===== src/rtl/mem_arbiter_if.sv =====
// Bundle between mem_arbiter, its two requesters (CPU, loader) and the memory port.
// The arbiter uses the slave view; the environment driving it uses the master view.
interface mem_arbiter_if #(
    parameter int AW = 5,
    parameter int DW = 14
);
    logic          cpu_req;
    logic          cpu_we;
    logic [AW-1:0] cpu_add;
    logic [DW-1:0] cpu_din;
    logic          cpu_gnt;
    logic          cpu_ack;
    logic [DW-1:0] cpu_dout;

    logic          ld_req;
    logic          ld_we;
    logic [AW-1:0] ld_add;
    logic [DW-1:0] ld_din;
    logic          ld_gnt;
    logic          ld_ack;
    logic [DW-1:0] ld_dout;

    logic          mem_en;
    logic [AW-1:0] mem_add;
    logic [DW-1:0] mem_din;
    logic [DW-1:0] mem_dout;

    logic          busy;

    modport slave (
        input  cpu_req, cpu_we, cpu_add, cpu_din,
        output cpu_gnt, cpu_ack, cpu_dout,
        input  ld_req, ld_we, ld_add, ld_din,
        output ld_gnt, ld_ack, ld_dout,
        output mem_en, mem_add, mem_din,
        input  mem_dout,
        output busy
    );

    modport master (
        output cpu_req, cpu_we, cpu_add, cpu_din,
        input  cpu_gnt, cpu_ack, cpu_dout,
        output ld_req, ld_we, ld_add, ld_din,
        input  ld_gnt, ld_ack, ld_dout,
        input  mem_en, mem_add, mem_din,
        output mem_dout,
        input  busy
    );
endinterface


===== src/rtl/mem_arbiter.sv =====
// Two-requester arbiter (CPU / loader) for the single-port 32x14 memory.
// Every access runs IDLE -> ISSUE -> WAIT -> DONE, one access per four cycles.
//
//   state | meaning
//   IDLE  | sample cpu_req/ld_req, pick a winner, latch its we/add/din
//   ISSUE | winner's gnt high, memory port driven (mem_en = latched we)
//   WAIT  | memory read data valid; captured into winner's dout on reads
//   DONE  | winner's ack pulses, then back to IDLE
module mem_arbiter #(
    parameter int AW         = 5,
    parameter int DW         = 14,
    parameter bit FIXED_PRIO = 1'b0
) (
    input  logic          clk,
    input  logic          rst_n,
    mem_arbiter_if.slave  bus
);
    typedef enum logic [1:0] {
        IDLE  = 2'd0,
        ISSUE = 2'd1,
        WAIT  = 2'd2,
        DONE  = 2'd3
    } state_t;

    localparam logic CPU    = 1'b0;
    localparam logic LOADER = 1'b1;

    state_t        state;
    state_t        state_nxt;
    logic          last_winner;
    logic          we_q;
    logic [AW-1:0] add_q;
    logic [DW-1:0] din_q;
    logic [DW-1:0] cpu_dout_q;
    logic [DW-1:0] ld_dout_q;
    logic          any_req;
    logic          pick_ld;

    assign any_req = bus.cpu_req | bus.ld_req;
    // Loader wins when alone, on every tie with FIXED_PRIO, or on a tie when the CPU went last.
    assign pick_ld = bus.ld_req & (~bus.cpu_req | FIXED_PRIO | (last_winner == CPU));

    always_ff @(posedge clk or negedge rst_n) begin
        if (!rst_n) state <= IDLE;
        else        state <= state_nxt;
    end

    always_comb begin
        state_nxt = state;
        case (state)
            IDLE:    if (any_req) state_nxt = ISSUE;
            ISSUE:   state_nxt = WAIT;
            WAIT:    state_nxt = DONE;
            DONE:    state_nxt = IDLE;
            default: state_nxt = IDLE;
        endcase
    end

    // last_winner doubles as the owner of the transaction in flight.
    always_ff @(posedge clk or negedge rst_n) begin
        if (!rst_n) begin
            last_winner <= LOADER;
            we_q        <= 1'b0;
            add_q       <= '0;
            din_q       <= '0;
            cpu_dout_q  <= '0;
            ld_dout_q   <= '0;
        end else begin
            if (state == IDLE && any_req) begin
                last_winner <= pick_ld;
                if (pick_ld) begin
                    we_q  <= bus.ld_we;
                    add_q <= bus.ld_add;
                    din_q <= bus.ld_din;
                end else begin
                    we_q  <= bus.cpu_we;
                    add_q <= bus.cpu_add;
                    din_q <= bus.cpu_din;
                end
            end
            if (state == WAIT && !we_q) begin
                if (last_winner == LOADER) ld_dout_q  <= bus.mem_dout;
                else                       cpu_dout_q <= bus.mem_dout;
            end
        end
    end

    always_comb begin
        bus.cpu_gnt = 1'b0;
        bus.ld_gnt  = 1'b0;
        bus.cpu_ack = 1'b0;
        bus.ld_ack  = 1'b0;
        bus.mem_en  = 1'b0;
        bus.busy    = (state != IDLE);
        case (state)
            ISSUE: begin
                bus.cpu_gnt = (last_winner == CPU);
                bus.ld_gnt  = (last_winner == LOADER);
                bus.mem_en  = we_q;
            end
            DONE: begin
                bus.cpu_ack = (last_winner == CPU);
                bus.ld_ack  = (last_winner == LOADER);
            end
            default: ;
        endcase
    end

    assign bus.mem_add  = add_q;
    assign bus.mem_din  = din_q;
    assign bus.cpu_dout = cpu_dout_q;
    assign bus.ld_dout  = ld_dout_q;
endmodule


===== src/flat_wrapper.sv =====
// flat-port wrapper written by rule: the top's interface ports become plain ports
module mem_arbiter_flat 
#(
    parameter int AW         = 5,
    parameter int DW         = 14,
    parameter bit FIXED_PRIO = 1'b0
)
  (clk, rst_n, bus_cpu_req, bus_cpu_we, bus_cpu_add, bus_cpu_din, bus_cpu_gnt, bus_cpu_ack, bus_cpu_dout, bus_ld_req, bus_ld_we, bus_ld_add, bus_ld_din, bus_ld_gnt, bus_ld_ack, bus_ld_dout, bus_mem_en, bus_mem_add, bus_mem_din, bus_mem_dout, bus_busy);
  mem_arbiter_if #(.AW(AW), .DW(DW)) bus_i ();
  input  logic clk;
  input  logic rst_n;
  input wire logic [$bits(bus_i.cpu_req)-1:0] bus_cpu_req;
  input wire logic [$bits(bus_i.cpu_we)-1:0] bus_cpu_we;
  input wire logic [$bits(bus_i.cpu_add)-1:0] bus_cpu_add;
  input wire logic [$bits(bus_i.cpu_din)-1:0] bus_cpu_din;
  output wire logic [$bits(bus_i.cpu_gnt)-1:0] bus_cpu_gnt;
  output wire logic [$bits(bus_i.cpu_ack)-1:0] bus_cpu_ack;
  output wire logic [$bits(bus_i.cpu_dout)-1:0] bus_cpu_dout;
  input wire logic [$bits(bus_i.ld_req)-1:0] bus_ld_req;
  input wire logic [$bits(bus_i.ld_we)-1:0] bus_ld_we;
  input wire logic [$bits(bus_i.ld_add)-1:0] bus_ld_add;
  input wire logic [$bits(bus_i.ld_din)-1:0] bus_ld_din;
  output wire logic [$bits(bus_i.ld_gnt)-1:0] bus_ld_gnt;
  output wire logic [$bits(bus_i.ld_ack)-1:0] bus_ld_ack;
  output wire logic [$bits(bus_i.ld_dout)-1:0] bus_ld_dout;
  output wire logic [$bits(bus_i.mem_en)-1:0] bus_mem_en;
  output wire logic [$bits(bus_i.mem_add)-1:0] bus_mem_add;
  output wire logic [$bits(bus_i.mem_din)-1:0] bus_mem_din;
  input wire logic [$bits(bus_i.mem_dout)-1:0] bus_mem_dout;
  output wire logic [$bits(bus_i.busy)-1:0] bus_busy;
  assign bus_i.cpu_req = bus_cpu_req;
  assign bus_i.cpu_we = bus_cpu_we;
  assign bus_i.cpu_add = bus_cpu_add;
  assign bus_i.cpu_din = bus_cpu_din;
  assign bus_cpu_gnt = bus_i.cpu_gnt;
  assign bus_cpu_ack = bus_i.cpu_ack;
  assign bus_cpu_dout = bus_i.cpu_dout;
  assign bus_i.ld_req = bus_ld_req;
  assign bus_i.ld_we = bus_ld_we;
  assign bus_i.ld_add = bus_ld_add;
  assign bus_i.ld_din = bus_ld_din;
  assign bus_ld_gnt = bus_i.ld_gnt;
  assign bus_ld_ack = bus_i.ld_ack;
  assign bus_ld_dout = bus_i.ld_dout;
  assign bus_mem_en = bus_i.mem_en;
  assign bus_mem_add = bus_i.mem_add;
  assign bus_mem_din = bus_i.mem_din;
  assign bus_i.mem_dout = bus_mem_dout;
  assign bus_busy = bus_i.busy;
  mem_arbiter #(.AW(AW), .DW(DW), .FIXED_PRIO(FIXED_PRIO)) u_core (.clk(clk), .rst_n(rst_n), .bus(bus_i));
endmodule

===== config.mk =====
export PLATFORM = asap7
export DESIGN_NAME = mem_arbiter_flat
export DESIGN_NICKNAME = d
export VERILOG_FILES = /design/src/rtl/mem_arbiter_if.sv /design/src/rtl/mem_arbiter.sv /design/src/flat_wrapper.sv
export SDC_FILE = /design/constraint.sdc
export NUM_CORES = 1
export LEC_CHECK = 0
export ABC_AREA = 0
export BUFFER_PORTS_ARGS = -buffer_cell BUFx2_ASAP7_75t_R
export CAP_MARGIN = 10
export CELL_PAD_IN_SITES_DETAIL_PLACEMENT = 0
export CELL_PAD_IN_SITES_GLOBAL_PLACEMENT = 1
export CORE_AREA = 0.8 0.8 10.8 11
export CORNER = BC
export CTS_CLUSTER_DIAMETER = 10
export CTS_CLUSTER_SIZE = 12
export DETAILED_ROUTE_END_ITERATION = 6
export DIE_AREA = 0 0 11.6 11.8
export PLACE_DENSITY_LB_ADDON = 0.1
export SETUP_SLACK_MARGIN = 40.0
export SLEW_MARGIN = 20
export SYNTH_ARGS = -nofsm -noshare
export SYNTH_HDL_FRONTEND = slang
export SYNTH_SLANG_ARGS = --single-unit

===== constraint.sdc =====
# times in ps, capacitances in fF
create_clock -name clk -period 200 [get_ports clk]
set_input_delay 30 -clock clk [delete_from_list [all_inputs] [get_ports clk]]
set_output_delay 30 -clock clk [all_outputs]
set_load 0.5 [all_outputs]

==> key figures <==
Timing
  – Final Hold Vio Count: 0
  – Setup TNS: 0 ps
  – Slew headroom: between 60% and 70%
  – Worst-Margin Slew: 100.2 ps
  – Slew Limit Fails: 0
  – Final Skew: between 5 and 6 ps
  – Final setup violation count: 0
  – Hold Worst Slack: 4.452 ps
  – Final Critical Period: 180.6 ps
  – Final worst path period share: roughly nine tenths
  – RSZ-0062 raised after global routing: yes
  – Fmax: 5.538 GHz

Final layout
  – Antenna cell count: 0
  – Area Overhead vs Synth: 58.28%
  – Footprint of the multi-input gates: between 15 and 20 um2
  – Register area: ~19 um2
  – Fillers: a little under 600
  – Nets: 554
  – Share of post-route cells with drive strength above 1: 53.12%

Drt
  – Drt pass-1 iters: 2
  – Starting DRT DRC Count: 30
  – Via-per-instance ratio: 5.571
  – DR WL M3: ~480 um
  – Antenna-violating nets left: 0
  – Vias: 3181
  – M4 WL: 75 um
  – DRC violations left: 0
  – WL M2: roughly 310 um
  – Wire length per cell: about 1.6 um
  – Final WL: a little over 900 um

Job
  – # Max-Cap Violations: 0

Floorplan
  – Row cnt: 37
  – Die Y-Extent: 11.80 um
  – Starting density of the core: 37.93%
  – Die width: 11.60 um
  – Die area: between 100 and 150 um2
  – I/O pin cnt: 111
  – Core area: 99.80 um2

Power
  – IR Drop Worst-Case VDD: 9030 uV
  – PwrDens: 37060 nW/um2
  – Tot Pwr: between 2 and 2.5 mW
  – Leakage: 31.50 nW

Synthesis
  – Yosys reg bits: 51
  – Synthesized area: 37.85 um2
  – Top cell type's share of synthesized area: around half
  – Cells after Synth: around 250
  – Simple-Gate Fraction of Synth Area: 13.71%
  – Top cells by area, synth: DFFASRHQNx1 51%, AOI22x1 7.7%, NOR2x1 6.2%, AOI21x1 6.2%, INVx1 6.1%
  – Top post-synthesis cells by count: 53 x INVx1, 51 x DFFASRHQNx1, 27 x NOR2x1
  – Async SR Flop Fraction: 100.0%
  – Yosys warns: 1
  – Largest family of logic cells by synthesized area: compound AO/OA/AOI/OAI gates
  – Main synth FF type: DFFASRHQNx1
  – Avg Synthesized Cell Area: 0.1490 um2
  – Compound-gate portion of the synthesized area: roughly 22%
  – Adder-Cell Fraction of Synth Area: 0%
  – Xor and xnor fraction of the mapped netlist area: 0.4237%
  – Leading area contributor after synthesis: DFFASRHQNx1
  – Synth unique cells: 24
  – Register area share after synthesis: 51.08%
  – Most common cell in the netlist: INVx1

Place
  – PortBufs: 110
  – Routability cong.: 0.5383
  – Detail Placement HPWL: 565.6 um

Clock tree
  – Clk Latency, worst-skew pair: approximately 43 ps
  – CTS Sinks: 51
  – H-tree Lvls: 2
  – CTS buffer count: 5
  – CTS tree: built
  – CTS root buffer: BUFx2
  – CTS max path bufs: 2
  – Clock edge transition at the registers on the reported setup and hold paths: about 32 ps

GRT
  – Largest net degree at the start of global routing: 29
  – Vias in the first global route: 3199
  – Total GRT Usage: 7.968%
  – First-pass GRT wire length: 1418 um
  – Total global routing overflow: 0

Worst setup path
  – Startpoint types: flip-flop
  – R2r setup slk: 19 ps
  – CP Max Fanout: 7
  – WP data arrival: 221 ps
  – Critical Path RT: 241 ps
  – Crit end category: flip-flop
  – Critical path class: reg2reg

Status
  – Status: complete, no violations

Worst hold path
  – Hold Path Class: in2async
==> through the flow <==
stage          setup slack (ps)  utilization (%)  instances  instance area (um2)
3_5_place_dp              33.16            48.85        479                48.76
5_1_grt                   12.77            60.03        571                59.91
4_1_cts                   19.10            56.57        557                56.45
2_1_floorplan             40.54                -        304                40.05
6_report                  19.43            60.03        571                59.91
3_3_place_gp              36.31            48.85        479                48.76
==> path summary, 6_finish.rpt <==
check | to | from | cells after the start
max | u_core.bus.ld_dout[13] | u_core.last_winner | 7
min | u_core.bus.mem_din[0] | rst_n | 2
max reg2reg | u_core.bus.ld_dout[13] | u_core.last_winner | 7
min reg2reg | u_core.bus.mem_din[8] | u_core.bus.mem_din[8] | 1
max in group asynchronous | u_core.bus.cpu_dout[11] | rst_n | 3
min in group clk | u_core.bus.mem_din[3] | bus_cpu_din[3] | 4
==> per-layer routing <==
metal  track usage, %  vias to the layer above  part of all wire, %
M1                  -                     1231                    -
M2              16.01                     1716                   34
M3              17.15                      172                   53
M4              3.287                       62                  8.2
M5              2.533                        0                  4.3
M6                  0                        0                    0
M7                  0                        -                    0
==> worst max-delay path, cell delays in order, from the launching register on <==
cell and delay [ps]:
DFFASRHQNx1 60, INVx2 13, BUFx3 16, AND4x2 31, BUFx6f 17, BUFx12f 14
NOR2x1 7, AO21x2 18
==> area by class of cell <==
| class | count | area share, % |
|---|---|---|
| sequential | 51 | 32.27 |
| timing repair buffer | 201 | 29.06 |
| multi-input combinational | 132 | 26.04 |
| inverter | 54 | 4.064 |
| tie | 51 | 3.724 |
| tap | 74 | 3.602 |
| clock buffer | 8 | 1.241 |
==> where the power goes <==
group	leakage (nW)	internal, mW	switching (mW)
clock	0.533	0.0808	0.118
combinational	25.0	0.699	0.513
sequential	5.94	0.647	0.162
total	31.5	1.43	0.793
==> sequential cells by signal, summed over array words and instances (netlist names) <==
| signal | cells |
|---|---|
| u_core.bus.ld_dout | 14 |
| u_core.bus.cpu_dout | 14 |
| u_core.state | 2 |
| u_core.bus.mem_add | 5 |
| u_core.last_winner | 1 |
| u_core.bus.mem_din | 14 |
| u_core.we_q | 1 |
==> repair_timing <==
item / 4_1_cts / 5_1_grt
pin swaps: 14 / 29
hold buffers: 55 / 0
cloned: 9 / 5
setup buffers: 6 / 9
endpoints found under the hold margin: 65 / 0
endpoints found under the setup margin: 55 / 55
gates resized for setup: 46 / 40
==> placed cells by master (no fill, tap or decap), types with 4 or more instances in the layout <==
master and n:
BUFx2 169, INVx1 52, DFFASRHQNx1 51, TIEHIx1 51, AOI21x1 20, AOI22x1 20
NAND2x2 19, BUFx3 17, AO21x1 15, AO21x2 14, NOR2x1 14, NOR2x2 13
BUFx6f 13, BUFx12f 8, AND3x1 4
==> cells by family after synthesis <==
group,count (synthesis)
compound gates,72
buf+inv,71
flops,51
other cells,1
xor+xnor,1
simple gates,58
Note: power is estimated with default switching activity, not from simulation.
